<file path="src/rtl/timer_arb_pkg.sv">
// Shared types and constants for the timer_arbiter slice.
package timer_arb_pkg;

  typedef enum logic [1:0] {
    ST_IDLE  = 2'd0,
    ST_COUNT = 2'd1,
    ST_DONE  = 2'd2
  } state_e;

  localparam int CNT_W_DEFAULT = 4;
  localparam int N_REQ_MIN     = 2;
  localparam int N_REQ_MAX     = 8;

endpackage

</file>
<file path="src/rtl/count_down_ld.sv">
// Loadable down-counter with clear and zero flag; stops at 0 instead of wrapping.
module count_down_ld #(
  parameter int W = 4
) (
  input  logic         clk,
  input  logic         rst,
  input  logic         load,
  input  logic [W-1:0] load_val,
  input  logic         en,
  input  logic         clr,
  output logic [W-1:0] count,
  output logic         zero
);

  logic [W-1:0] count_q, count_d;

  assign zero  = (count_q == '0);
  assign count = count_q;

  // clr beats load beats decrement.
  always_comb begin
    count_d = count_q;
    if (clr) begin
      count_d = '0;
    end else if (load) begin
      count_d = load_val;
    end else if (en && !zero) begin
      count_d = count_q - W'(1);
    end
  end

  always_ff @(posedge clk or posedge rst) begin
    if (rst) begin
      count_q <= '0;
    end else begin
      count_q <= count_d;
    end
  end

endmodule

</file>
<file path="src/rtl/timer_arbiter.sv">
// Round-robin arbiter sharing one loadable down-counter among N_REQ requesters.
// Define TIMER_ARB_FIXED_PRIO_EN for fixed lowest-index-wins priority.
module timer_arbiter
  import timer_arb_pkg::*;
#(
  parameter int N_REQ = 4,
  parameter int CNT_W = CNT_W_DEFAULT
) (
  input  logic                   clk,
  input  logic                   rst,
  input  logic [N_REQ-1:0]       req,
  input  logic [N_REQ*CNT_W-1:0] delay,
  output logic [N_REQ-1:0]       grant,
  output logic [N_REQ-1:0]       done,
  output logic                   busy,
  output logic [CNT_W-1:0]       count,
  output logic [1:0]             state_dbg_o
);

  localparam int IDX_W = (N_REQ > 1) ? $clog2(N_REQ) : 1;

  // Handshake: req[i] is a level held until done[i] pulses or the requester
  // drops it; dropping it while granted aborts the timer with no done pulse.
  state_e             state_q, state_d;
  logic [N_REQ-1:0]   grant_q, grant_d;
  logic [N_REQ-1:0]   done_q, done_d;
  logic               busy_q, busy_d;
  logic [IDX_W-1:0]   win_idx, cand;
  logic [N_REQ-1:0]   win_oh;
  logic               win_found;
  logic               cnt_load, cnt_en, cnt_clr, cnt_zero;
  logic [CNT_W-1:0]   delay_arr [N_REQ];
`ifndef TIMER_ARB_FIXED_PRIO_EN
  logic [IDX_W-1:0]   last_q, last_d;
`endif

  for (genvar g = 0; g < N_REQ; g++) begin : g_delay
    assign delay_arr[g] = delay[g*CNT_W +: CNT_W];
  end

  always_comb begin
    win_found = 1'b0;
    win_idx   = '0;
    cand      = '0;
`ifdef TIMER_ARB_FIXED_PRIO_EN
    for (int k = 0; k < N_REQ; k++) begin
      cand = IDX_W'(k);
      if (!win_found && req[cand]) begin
        win_found = 1'b1;
        win_idx   = cand;
      end
    end
`else
    // Search starts just past the previous winner so it ends up last.
    for (int k = 1; k <= N_REQ; k++) begin
      cand = IDX_W'((int'(last_q) + k) % N_REQ);
      if (!win_found && req[cand]) begin
        win_found = 1'b1;
        win_idx   = cand;
      end
    end
`endif
    win_oh          = '0;
    win_oh[win_idx] = 1'b1;
  end

  always_comb begin
    state_d  = state_q;
    grant_d  = grant_q;
    done_d   = '0;
    cnt_load = 1'b0;
    cnt_en   = 1'b0;
    cnt_clr  = 1'b0;
`ifndef TIMER_ARB_FIXED_PRIO_EN
    last_d   = last_q;
`endif
    case (state_q)
      ST_IDLE: begin
        if (win_found) begin
          state_d  = ST_COUNT;
          grant_d  = win_oh;
          cnt_load = 1'b1;
`ifndef TIMER_ARB_FIXED_PRIO_EN
          last_d   = win_idx;
`endif
        end
      end
      ST_COUNT: begin
        // Abort wins over reaching zero.
        if ((req & grant_q) == '0) begin
          state_d = ST_IDLE;
          grant_d = '0;
          cnt_clr = 1'b1;
        end else if (cnt_zero) begin
          state_d = ST_DONE;
          done_d  = grant_q;
        end else begin
          cnt_en = 1'b1;
        end
      end
      ST_DONE: begin
        state_d = ST_IDLE;
        grant_d = '0;
      end
      default: begin
        state_d = ST_IDLE;
        grant_d = '0;
        cnt_clr = 1'b1;
      end
    endcase
    busy_d = (state_d != ST_IDLE);
  end

  always_ff @(posedge clk or posedge rst) begin
    if (rst) begin
      state_q <= ST_IDLE;
      grant_q <= '0;
      done_q  <= '0;
      busy_q  <= 1'b0;
`ifndef TIMER_ARB_FIXED_PRIO_EN
      last_q  <= IDX_W'(N_REQ - 1);
`endif
    end else begin
      state_q <= state_d;
      grant_q <= grant_d;
      done_q  <= done_d;
      busy_q  <= busy_d;
`ifndef TIMER_ARB_FIXED_PRIO_EN
      last_q  <= last_d;
`endif
    end
  end

  count_down_ld #(.W(CNT_W)) u_cnt (
    .clk      (clk),
    .rst      (rst),
    .load     (cnt_load),
    .load_val (delay_arr[win_idx]),
    .en       (cnt_en),
    .clr      (cnt_clr),
    .count    (count),
    .zero     (cnt_zero)
  );

  assign grant       = grant_q;
  assign done        = done_q;
  assign busy        = busy_q;
  assign state_dbg_o = state_q;

endmodule

</file>
<file path="config.mk">
export PLATFORM = asap7
export DESIGN_NAME = timer_arbiter
export DESIGN_NICKNAME = d
export VERILOG_FILES = /design/src/rtl/timer_arb_pkg.sv /design/src/rtl/count_down_ld.sv /design/src/rtl/timer_arbiter.sv
export SDC_FILE = /design/constraint.sdc
export NUM_CORES = 1
export LEC_CHECK = 0
export BUFFER_PORTS_ARGS = -buffer_cell BUFx2_ASAP7_75t_R
export CORE_MARGIN = 0.75
export CORE_UTILIZATION = 56
export CORNER = WC
export DETAILED_ROUTE_END_ITERATION = 6
export GPL_ROUTABILITY_DRIVEN = 0
export GPL_TIMING_DRIVEN = 0
export PLACE_DENSITY = 0.83
export SLEW_MARGIN = 20
export SYNTH_ARGS = -nofsm -noshare
export SYNTH_HDL_FRONTEND = slang
export SYNTH_SLANG_ARGS = --single-unit
</file>
<file path="constraint.sdc">
# times in ps, capacitances in fF
create_clock -name clk -period 1200 [get_ports clk]
set_clock_uncertainty 10 [all_clocks]
set_input_delay 60 -clock clk [delete_from_list [all_inputs] [get_ports clk]]
set_output_delay 60 -clock clk [all_outputs]
set_load 3 [all_outputs]
</file>
* After elaboration in Yosys (flattened, before gate mapping)
Index checks and enable logic that the tools add are counted.
** Cells by class
- Add/subtract/negate cells :: 5
- $lt $le $gt $ge :: 7
- Equality and inequality tests :: 4
- Mux-type cells :: 41
- Bitwise operators :: 2
- Reductions and logical operators :: 17
** Operators with widths (number)
- 2-to-1 mux 4 bit :: 10
- less-than comparator 2 x 3 -> 1 bit (second input constant) :: 5
- 2-to-1 mux 1 bit :: 15
- 2-to-1 mux 2 bit :: 7
- binary-select mux 1 bit (select 2 bit) :: 4
- binary-select mux 4 bit (select 2 bit) :: 1
- zero test 4 bit :: 2
- case mux 4 bit (2 select lines) :: 1
- logical AND 1 bit :: 5
- adder 2 x 1 -> 2 bit (second input constant) :: 2
- adder 2 bit (second input constant) :: 2
- bitwise AND 4 bit :: 1
- zero test 1 bit :: 4
- inequality test 2 bit (second input constant) :: 2
- case mux 2 bit (2 select lines) :: 1
- AND reduction 2 bit :: 2
- subtractor 4 x 1 -> 4 bit (second input constant) :: 1
- >= comparator 3 bit (second input constant) :: 1
- inverter 2 -> 3 bit :: 1
- nonzero test 3 bit :: 1
- demux 1 bit (select 2 bit) :: 1
- == test 2 x 1 -> 1 bit (second input constant) :: 1
- == test 2 bit (second input constant) :: 1
- >= comparator 2 x 1 -> 1 bit (second input constant) :: 1
- 4 further kinds :: 4
** Storage, ports and cells
- Register bits after elaboration :: 17
- Output and inout bits :: 15
- Logic and storage cells :: 82

* Longest topological paths before layout
Gate-level depths: netlist of run 1.
- Depth after elaboration :: 19
- Mapped depth :: 8
- Depth with buffers taken out :: 7

* Cells and area by module
A second synthesis of run 1 with hierarchy kept.
** Unflattened totals
- Cell total of the unflattened synthesis :: 133
- Area, all modules :: 16.490 sq um
** By module, submodules not included
- timer_arbiter :: instances 1, cells an instance 100, area each 12.466 sq um, sequential area each 4.928 sq um
- count_down_ld :: instances 1, cells an instance 33, area each 4.024 sq um, sequential area each 1.516 sq um

* Least setup slack after synthesis of run 1
OpenSTA, ideal clock, no wires.
- Kind :: reg2reg
- Start :: register last_q[0]
- End :: register u_cnt.count_q[2], in the netlist u_cnt.count[2]
- Setup time :: 12.1 ps
- Data arrival time :: 402.8 ps
- Setup slack :: 775.1 ps
- Stages on the path, launching flop included :: 7
- Path buffers :: 0
- Path through :: DFFASRHQNx1 > AND2x2 > OA31x2 > OA211x2 > AO21x1 > AO222x2 > AO22x2
** Between the ends
- Longest elaborated chain between the ends :: 19
- Elaborated cells on any way between the ends :: 35
- Classes of those cells :: 4 x add/sub; 23 x mux; 1 x bitwise; 7 x reduce/logical
** Ends and longest elaborated chain
- start, declared :: line timer_arbiter.sv:34 : logic [IDX_W-1:0] last_q, last_d;
- start signal, assigned :: line timer_arbiter.sv:121 : last_q <= IDX_W'(N_REQ - 1);
- start signal, assigned :: line timer_arbiter.sv:129 : last_q <= last_d;
- adder 2 x 1 -> 2 bit :: line timer_arbiter.sv:56 : cand = IDX_W'((int'(last_q) + k) % N_REQ);
- binary-select mux 1 bit (select 2 bit) :: line timer_arbiter.sv:57 : if (!win_found && req[cand]) begin
- 2-to-1 mux 1 bit (not written as such) :: line timer_arbiter.sv:57
- 2-to-1 mux 1 bit :: line timer_arbiter.sv:57
- zero test 1 bit :: line timer_arbiter.sv:57
- logical AND 1 bit :: line timer_arbiter.sv:57
- 2-to-1 mux 1 bit :: line timer_arbiter.sv:57
- zero test 1 bit :: line timer_arbiter.sv:57
- [... 2 more ...]
- zero test 1 bit :: line timer_arbiter.sv:57
- logical AND 1 bit :: line timer_arbiter.sv:57
- 2-to-1 mux 2 bit :: line timer_arbiter.sv:57
- inverter 2 -> 3 bit (not written as such) :: line timer_arbiter.sv:138 : .load_val (delay_arr[win_idx]),
- binary-select mux 4 bit (select 2 bit) :: line timer_arbiter.sv:138
- 2-to-1 mux 4 bit (not written as such) (2 in series) :: line timer_arbiter.sv:138
- 2-to-1 mux 4 bit :: line count_down_ld.sv:25 : end else if (load) begin
- 2-to-1 mux 4 bit :: line count_down_ld.sv:23 : if (clr) begin
- end signal, assigned :: line count_down_ld.sv:36 : count_q <= count_d;
- end, declared :: line count_down_ld.sv:15 : logic [W-1:0] count_q, count_d;
Parallel ways exist; a longest one is shown, timed or not. The select of a mux whose other input is x is not followed.
A chain may end at the register's enable or synchronous reset.

* Worst setup path after layout of run 1
- Start :: register last_q[1]
- End :: register u_cnt.count_q[3], in the netlist u_cnt.count[3]
The elaborated chain is that of the path after synthesis.

==> results of run 1 <==
[final timing paths]
path / depth (start not counted) / endpoint / from
worst max-delay path: 6 / u_cnt.count[3]$_DFFE_PP0P_ / last_q[1]$_DFFE_PP1P_
worst min-delay path: 3 / busy$_DFF_PP0_ / rst
worst max register to register: 6 / u_cnt.count[3]$_DFFE_PP0P_ / last_q[1]$_DFFE_PP1P_
worst min register to register: 2 / done[0]$_DFF_PP0_ / grant[0]$_DFFE_PP0P_
max in group asynchronous: 4 / last_q[1]$_DFFE_PP1P_ / rst
min in group clk: 4 / u_cnt.count[2]$_DFFE_PP0P_ / delay[2]
[area by class of cell]
type | instances | area share, %
Timing Repair Buffer | 39 | 13.6
Sequential cell | 17 | 29.6
Tap cell | 38 | 5.10
Clock inverter | 1 | 0.402
Clock buffer | 3 | 1.01
Tie cell | 17 | 3.42
Multi-Input combinational cell | 80 | 39.3
Inverter | 22 | 4.69
Buffer | 8 | 2.82
[flip-flops by register name (all words and copies together), names as in the netlist]
| register | flops |
|---|---|
| u_cnt.count | 4 |
| busy | 1 |
| state_dbg_o | 2 |
| grant | 4 |
| last_q | 2 |
| done | 4 |
[placed cells by master (no fill, tap or decap), types with 5 or more instances in the layout]
cell	n
AND2x2	7
INVx1	20
AND3x1	17
TIEHIx1	17
DFFASRHQNx1	17
NAND2x1	5
OA211x2	6
AO21x1	8
BUFx2	46
[cell families after synthesis]
family | Yosys count
AO/OA/AOI/OAI | 36
buffers and inverters | 30
other | 1
AND/OR/NAND/NOR | 44
flip-flops | 17
[critical path: stages (launching register included)]
cell and delay (ps):
DFFASRHQNx1 126, INVx1 46, AND3x1 67, OAI21x1 52
AND3x1 42, OR4x1 57, AO221x1 46
[per-layer routing]
metal / GRT usage, % / vias up / part of all wire, %
M6: 0 / 0 / 0
M4: 1.71 / 31 / 9.5
M3: 18.1 / 98 / 50
M7: 0 / - / 0
M5: 4.69 / 0 / 8.0
M2: 19.4 / 723 / 32
M1: - / 553 / -
[metrics by stage]
stage,instance area (sq um),util (%),setup WS (ps)
final,21.7,78.5,750
after global routing,21.7,78.5,738
after CTS,21.4,77.3,753
after detailed placement,21.1,76.2,757
after global placement,21.1,76.2,765
after floorplan,17.4,-,775
[report_power, final]
| part | total, W | switching [W] | internal (W) |
|---|---|---|---|
| Clock | 0.00000699 | 0.00000462 | 0.00000237 |
| Sequential | 0.0000216 | 0.00000358 | 0.0000180 |
| Combinational | 0.0000560 | 0.0000294 | 0.0000264 |
| Total | 0.0000846 | 0.0000376 | 0.0000468 |
==> metrics.md, run 1 <==
| Metric | Value |
|---|---|
| Global-route wire length before repair | 571 um |
| Largest net degree at the start of global routing | 18 |
| Post-Route WL | 338 um |
| Final setup vio count | 0 |
| Via count | 1,405 |
| Top FF cell, synth | DFFASRHQNx1 |
| Commonest cells post-synth | 20 x INVx1, 17 x AND3x1, 17 x DFFASRHQNx1 |
| Setup TNS Final | 0 ps |
| Area added between synthesis and finish | 30.4% |
| FMAX | 2.22 GHz |
| Xor/xnor cell area share of the yosys netlist | 0% |
| Area fraction of the dominant cell type after synthesis | 38.7% |
| Die H | 6.96 um |
| Initial Util | 60.2% |
| Max VDD drop | 2450 uV |
| Worst EP required | 1256 ps |
| Final Hold Viols | 0 |
| Post-route clock period utilization | 37.5% |
| Hold WS | 9.98 ps |
| Total chip power | 0.0000846 W |
| WL M4 | 32 um |
| Iteration-0 DRC Markers | 16 |
| CP arrival | 506 ps |
| Largest family of logic cells by synthesized area | compound AO/OA/AOI/OAI gates |
| Slew headroom | 65.0% |
| Compound-gate portion of the synthesized area | 26.7% |
| Worst hold path type | input port to asynchronous set/reset pin |
| CTS sink cnt | 17 |
| Slew @ Worst Pin | 112 ps |
| Synth top area cells | DFFASRHQNx1 39%, AND3x1 8.9%, INVx1 5.2%, AO21x1 4.2%, OA211x2 4.2% |
| Synth Warn # | 1 |
| Setup Buffers After CTS | 0 |
| Outcome | finished, final reports clean |
| Synthesized area | 16.7 sq um |
| Antenna fix cells | 0 |
| Per-cell routed wire length | 1.50 um |
| Post-synthesis adder-cell area fraction | 0% |
| DRC | 0 |
| Syn Area/Cell | 0.130 sq um |
| Finished Layout Cells | 225 |
| Min Tclk post-route | 450 ps |
| Horiz. Die Dim | 6.96 um |
| # rows | 19 |
| Layout Nets | 210 |
| Most numerous cell in the Yosys netlist | INVx1 |
| Cell taking the most area after synthesis | DFFASRHQNx1 |
| Pwr per Cell Area | 3890 nW/um^2 |
| Synthesized-area fraction occupied by and/or/nand/nor cells | 24.6% |
| Multi-input gate area in the final layout | 8.54 sq um |
| Crit path launch type | flop |
| Inst Count DP | 218 |
| DP HPWL | 269 um |
| WL M3 | 170 um |
| Static Leak | 212 nW |
| Vias in the first global route | 1,416 |
| Crit path max fanout | 10 |
| Sequential element share of the synthesized area | 38.7% |
| Max-cap violations | 0 |
| Clock latency at the later pin of the worst-skew pair | 68 ps |
| Fill count | 148 |
| Wl on M2 | 107 um |
| H-tree depth | 1 |
| Netlist cell types | 31 |
| DR pass1 iterations | 2 |
| RSZ-0062 raised after global routing | false |
| Synthesis-stage register bit count | 17 |
| Io pins | 37 |
| CP Capture Type | flop |
| Gate Count Post-Synth | 128 |
| Slew Limit Fails | 0 |
| CTS max path bufs | 2 |
| Reg2reg setup slack | 750 ps |
| Share of post-route cells with drive strength above 1 | 41.2% |
| Reg area | 6.44 sq um |
| Clock buffer count from CTS | 3 |
| Worst-path clk slew | 53 ps |
| CTS tree | done |
| Port Buf Inserts | 36 |
| Die area | 48.4 sq um |
| GRT Total Usage | 8.93% |
| Hold_buf cts | 0 |
| Routed Antenna Nets | 0 |
| Async SR Flop Fraction | 100% |
| WS Path Type | flop to flop |
| Vias per cell | 6.24 |
| Core area | 27.7 sq um |
| Root Buffer | BUFx2 |
| CTS resizes | 0 |
| Overflow after GRT | 0 |
Note: power is estimated with default switching activity, not from simulation.
==> run 2: changes to the inputs <==
--- a/config.mk
+++ b/config.mk
@@ -7,12 +7,12 @@
 export LEC_CHECK = 0
 export BUFFER_PORTS_ARGS = -buffer_cell BUFx2_ASAP7_75t_R
 export CORE_MARGIN = 0.75
-export CORE_UTILIZATION = 56
+export CORE_UTILIZATION = 47
 export CORNER = WC
 export DETAILED_ROUTE_END_ITERATION = 6
 export GPL_ROUTABILITY_DRIVEN = 0
 export GPL_TIMING_DRIVEN = 0
-export PLACE_DENSITY = 0.83
+export PLACE_DENSITY = 0.75
 export SLEW_MARGIN = 20
 export SYNTH_ARGS = -nofsm -noshare
 export SYNTH_HDL_FRONTEND = slang
==> constraint.sdc (replaced) <==
# times in ps, capacitances in fF
create_clock -name clk -period 410 [get_ports clk]
set_clock_uncertainty 10 [all_clocks]
set_input_delay 20.5 -clock clk [delete_from_list [all_inputs] [get_ports clk]]
set_output_delay 20.5 -clock clk [all_outputs]
set_load 3 [all_outputs]
==> metrics.md, run 2 (same netlist as run 1, synthesis figures left out) <==
| Metric | Value |
|---|---|
| Worst path max stage delay | 128 ps |
| Failing checks | negative setup slack |
| Crit path max fanout | 7 |
| # rows | 21 |
| Global-route wire length before repair | 562 um |
| Pwr per Cell Area | 11,500 nW/um^2 |
| Routed Antenna Nets | 0 |
| Die H | 7.45 um |
| Fill count | 183 |
| WS Path Type | flop to flop |
| Share of post-route cells with drive strength above 1 | 46.7% |
| CP Depth | 6 |
| Core area | 33.7 sq um |
| Setup ws final | -21.6 ps |
| Clock buffer count from CTS | 3 |
| CTS sink cnt | 17 |
| Max-cap violations | 0 |
| H-tree depth | 1 |
| Crit path cell chain | AND2x2 > AO21x1 > AO221x2 > AND3x1 > OR4x1 > AO221x1 |
| Critical path's top delay family | compound AO/OA/AOI/OAI gates |
| R2r startpoint | last_q[1]$_DFFE_PP1P_ |
| Commonest non-fill, non-tap cell in the layout | BUFx2 |
| Area added between synthesis and finish | 37.4% |
| Final setup vio count | 4 |
| DRC | 0 |
| Worst hold stages | 4 |
| DR pass1 iterations | 2 |
| Max VDD drop | 3370 uV |
| Final core occ | 68.0% |
| Final Hold Viols | 0 |
| Vias per cell | 6.27 |
| DP HPWL | 269 um |
| Largest net degree at the start of global routing | 18 |
| Worst-path clk slew | 53 ps |
| Min Tclk post-route | 432 ps |
| Reg2reg setup slack | -22 ps |
| Root Buffer | BUFx2 |
| Via count | 1,498 |
| GRT Total Usage | 7.72% |
| RSZ-0062 raised after global routing | true |
| CTS max path bufs | 2 |
| Outcome | complete, but fails checks |
| Per-cell routed wire length | 1.48 um |
| Die area | 55.6 sq um |
| Layout Nets | 220 |
| Slew Limit Fails | 0 |
| CP max stage cell | DFFASRHQNx1 |
| CP Capture Type | flop |
| CP Capture Point | u_cnt.count[3]$_DFFE_PP0P_ |
| Post-Route WL | 354 um |
| Slew headroom | 69.2% |
| Initial Util | 49.5% |
| Worst R2R Path Depth | 6 |
| Static Leak | 230 nW |
| Reg2reg end | u_cnt.count[3]$_DFFE_PP0P_ |
| Vias in the first global route | 1,408 |
| Worst EP required | 466 ps |
| Total chip power | 0.000262 W |
| Overflow after GRT | 0 |
| Post-route clock period utilization | 105% |
| FMAX | 2.32 GHz |
| Crit path launch type | flop |
| CTS tree | done |
| Iteration-0 DRC Markers | 27 |
| Horiz. Die Dim | 7.45 um |
| Commonest cells after routing, fill and taps aside | 50 x BUFx2, 18 x INVx1, 17 x DFFASRHQNx1, 17 x TIEHIx1, 16 x AND3x1 |
| Worst hold path type | input port to flop |
| Clock latency at the later pin of the worst-skew pair | 68 ps |
| Dpl ws | -27.8 ps |
| Antenna fix cells | 0 |
| Port Buf Inserts | 36 |
| CP arrival | 488 ps |
| WP buf/inv | 0 |
| Io pins | 37 |
| Slew @ Worst Pin | 98.7 ps |
| Critical path startpoint | last_q[1]$_DFFE_PP1P_ |
run 2: changes by cell type in the layout (fill, tap and decap cells not counted), moves of 2 or more:
| cell | change |
|---|---|
| BUFx3 | +4 |
| BUFx2 | +4 |
| AO22x2 | +2 |
| INVx2 | +2 |
| INVx1 | -2 |
| AO22x1 | -2 |
run 2: metrics by stage:
step | hold slack, ps | TNS, ps | cells | area, sq um
3_3_place_gp | 76.0 | -58.2 | 222 | 21.2
3_5_place_dp | 78.7 | -71.6 | 222 | 21.2
4_1_cts | 19.7 | -41.9 | 236 | 22.4
6_report | 17.5 | -56.9 | 239 | 22.9
5_1_grt | 17.3 | -75.7 | 239 | 22.9
2_1_floorplan | 37.9 | -8.73 | 144 | 17.4
run 2: metal layers:
layer | part of all wire (%) | vias up | routed length (um) | track usage, %
M3 | 53 | 97 | 189 | 17.0
M4 | 6.8 | 31 | 24 | 2.06
M5 | 5.6 | 0 | 20 | 3.34
M6 | 0 | 0 | 0 | 0
M1 | - | 575 | - | -
M7 | 0 | - | 0 | 0
M2 | 34 | 795 | 119 | 15.1
run 2: how the worst min path moves through the flow:
| stage | startpoint | endpoint | slack (ps) |
|---|---|---|---|
| final | req[0] | grant[0]$_DFFE_PP0P_ | 18 |
| after global routing | req[0] | grant[2]$_DFFE_PP0P_ | 17 |
| after CTS | rst | done[1]$_DFF_PP0_ | 20 |
| after detailed placement | rst | done[1]$_DFF_PP0_ | 79 |
| after global placement | rst | busy$_DFF_PP0_ | 76 |
| after floorplan | rst | busy$_DFF_PP0_ | 38 |
run 2: cell type report:
class	instances	area [sq um]	area share, %
buffer	5	0.394	1.72
clock buffer	3	0.219	0.955
timing repair buffer	51	3.97	17.3
tie	17	0.744	3.25
inverter	22	1.05	4.58
sequential	17	6.44	28.1
multi-input combinational	81	8.78	38.3
clock inverter	1	0.0875	0.382
tap	42	1.22	5.35
run 2: power by group:
group          internal [W]  leakage, nW  switching [W]   total, W
registers         0.0000526         35.8     0.00000805  0.0000607
logic             0.0000881          190      0.0000933   0.000182
clock network    0.00000692         4.24      0.0000133  0.0000202
total              0.000148          230       0.000115   0.000262
run 2: tightest hold or removal path, stage by stage:
cell and delay, ps:
BUFx2 23, OR3x2 32, OAI21x1 20, AO32x1 31
run 2: what timing repair did:
item,CTS,global route
setup buffers,8,2
endpoints found under the setup margin,4,9
endpoints found under the hold margin,15,5
gates resized for setup,3,6
pin swaps,7,0
cloned,1,0
hold buffers,1,2
==> run 3: changes to the inputs <==
--- a/config.mk
+++ b/config.mk
@@ -5,7 +5,7 @@
 export SDC_FILE = /design/constraint.sdc
 export NUM_CORES = 1
 export LEC_CHECK = 0
-export BUFFER_PORTS_ARGS = -buffer_cell BUFx2_ASAP7_75t_R
+export BUFFER_PORTS_ARGS = -buffer_cell BUFx4_ASAP7_75t_R
 export CORE_MARGIN = 0.75
 export CORE_UTILIZATION = 47
 export CORNER = WC
@@ -13,6 +13,7 @@
 export GPL_ROUTABILITY_DRIVEN = 0
 export GPL_TIMING_DRIVEN = 0
 export PLACE_DENSITY = 0.75
+export RECOVER_POWER = 50
 export SLEW_MARGIN = 20
 export SYNTH_ARGS = -nofsm -noshare
 export SYNTH_HDL_FRONTEND = slang
==> metrics.md, run 3 (same netlist as run 1, synthesis figures left out) <==
| Metric | Value |
|---|---|
| Final setup vio count | 4 |
| Post-DP Area | 22.3 sq um |
| CTS sink cnt | 17 |
| Post-route clock period utilization | 105% |
| WL M4 | 21 um |
| Pwr per Cell Area | 11,600 nW/um^2 |
| RSZ-0062 raised after global routing | true |
| Routed Antenna Nets | 0 |
| Clock latency at the later pin of the worst-skew pair | 69 ps |
| Hold WS | 2.89 ps |
| Final Hold Viols | 0 |
| Worst path max stage delay | 129 ps |
| Worst-path clk slew | 53 ps |
| Outcome | complete, but fails checks |
| Global-route wire length before repair | 614 um |
| Final core occ | 70.1% |
| Min Tclk post-route | 429 ps |
| DR pass1 iterations | 2 |
| Setup ws final | -19.4 ps |
| Fill count | 192 |
| Share of post-route cells with drive strength above 1 | 47.2% |
| Via count | 1,465 |
| Slew Limit Fails | 0 |
| Max-cap violations | 0 |
| Inst Count DP | 222 |
| GRT Total Usage | 8.46% |
| H-tree depth | 1 |
| Initial Util | 49.5% |
| CTS tree | done |
| Worst EP required | 472 ps |
| Commonest cells after routing, fill and taps aside | 36 x BUFx4, 17 x INVx1, 17 x DFFASRHQNx1, 17 x TIEHIx1, 16 x AND3x1 |
| Post-Route WL | 366 um |
| Clock buffer count from CTS | 3 |
| Iteration-0 DRC Markers | 61 |
| Die area | 55.6 sq um |
| Area added between synthesis and finish | 41.6% |
| Per-cell routed wire length | 1.54 um |
| Layout Nets | 218 |
| Dpl ws | -31.0 ps |
| Commonest non-fill, non-tap cell in the layout | BUFx4 |
| DRC | 0 |
| Crit path launch type | flop |
| FMAX | 2.33 GHz |
| Die H | 7.45 um |
| Vias per cell | 6.18 |
| # rows | 21 |
| Crit path cell chain | AND2x2 > AO21x1 > AO221x2 > AND2x4 > AO222x2 > AO22x2 |
| Post-route cell area | 23.6 sq um |
| Slew headroom | 27.1% |
| Core area | 33.7 sq um |
| Finished Layout Cells | 237 |
| Overflow after GRT | 0 |
| Max VDD drop | 3190 uV |
| Slew @ Worst Pin | 233 ps |
| Antenna fix cells | 0 |
| DP HPWL | 287 um |
| Failing checks | negative setup slack |
| Wl on M2 | 128 um |
| Largest net degree at the start of global routing | 18 |
| CP arrival | 491 ps |
| Root Buffer | BUFx2 |
| Port Buf Inserts | 36 |
| CP Capture Type | flop |
| Io pins | 37 |
| CP max stage cell | DFFASRHQNx1 |
| Crit path max fanout | 6 |
| Vias in the first global route | 1,466 |
| WL M3 | 193 um |
| Static Leak | 262 nW |
| CTS max path bufs | 2 |
| WS Path Type | flop to flop |
| Horiz. Die Dim | 7.45 um |
| Worst hold path type | input port to asynchronous set/reset pin |
==> run 3: cell count changes in the layout (fill, tap and decap cells not counted) <==
| cell | before | now |
|---|---|---|
| OAI21x1 | 5 | 4 |
| BUFx3 | 6 | 7 |
| BUFx4 | 0 | 36 |
| BUFx4f | 1 | 0 |
| BUFx2 | 50 | 15 |
| INVx2 | 3 | 4 |
| BUFx6f | 2 | 0 |
| INVx1 | 18 | 17 |
==> run 3: final cells by class <==
class                           count  area (sq um)  area share, %
Tap cell                           42          1.22           5.19
Tie cell                           17         0.744           3.15
Inverter                           22          1.06           4.51
Multi-Input combinational cell     80          8.66           36.7
Timing Repair Buffer               47          4.53           19.2
Clock buffer                        3         0.219          0.926
Clock inverter                      1        0.0875          0.371
Sequential cell                    17          6.44           27.3
Buffer                              8         0.627           2.66
==> run 3: worst max-delay path: cells and delay by family (launching register included) <==
family / cells / cell delay [ps]
flip-flops: 1 / 129
AND/OR/NAND/NOR: 2 / 85
AO/OA/AOI/OAI: 4 / 208
==> run 3: stage by stage <==
stage | power [W] | TNS (ps)
after floorplan | 0.000197 | -8.73
after global placement | 0.000233 | -61.6
after detailed placement | 0.000236 | -81.0
after CTS | 0.000270 | -56.8
after global routing | 0.000285 | -84.2
final | 0.000273 | -53.7
==> run 3: routing by layer <==
layer	share of wire (%)	GRT usage [%]	vias up
M4	5.7	1.69	28
M7	0	0	-
M5	6.3	3.97	0
M3	53	18.0	88
M1	-	-	569
M2	35	17.6	780
M6	0	0	0
==> run 3: final timing paths <==
kind | from | to | slack (ps) | depth (start not counted)
setup / recovery | last_q[1]$_DFFE_PP1P_ | u_cnt.count[2]$_DFFE_PP0P_ | -19 | 6
hold / removal | rst | busy$_DFF_PP0_ | 3 | 2
setup reg to reg | last_q[1]$_DFFE_PP1P_ | u_cnt.count[2]$_DFFE_PP0P_ | -19 | 6
hold reg to reg | grant[2]$_DFFE_PP0P_ | done[2]$_DFF_PP0_ | 87 | 2
max in group asynchronous | rst | last_q[0]$_DFFE_PP1P_ | 282 | 2
min in group clk | req[0] | last_q[1]$_DFFE_PP1P_ | 41 | 4
==> run 3: what timing repair did <==
| action | CTS | global route |
|---|---|---|
| hold buffers | 0 | 0 |
| endpoints found under the setup margin | 4 | 9 |
| setup buffers | 10 | 1 |
| resized for setup | 5 | 4 |
| pin swaps | 7 | 6 |
==> run 3: report_power, final <==
part	internal [W]	total [W]	switching, W
clock network	0.00000693	0.0000205	0.0000136
registers	0.0000527	0.0000612	0.00000855
logic	0.0000981	0.000191	0.0000930
total	0.000158	0.000273	0.000115
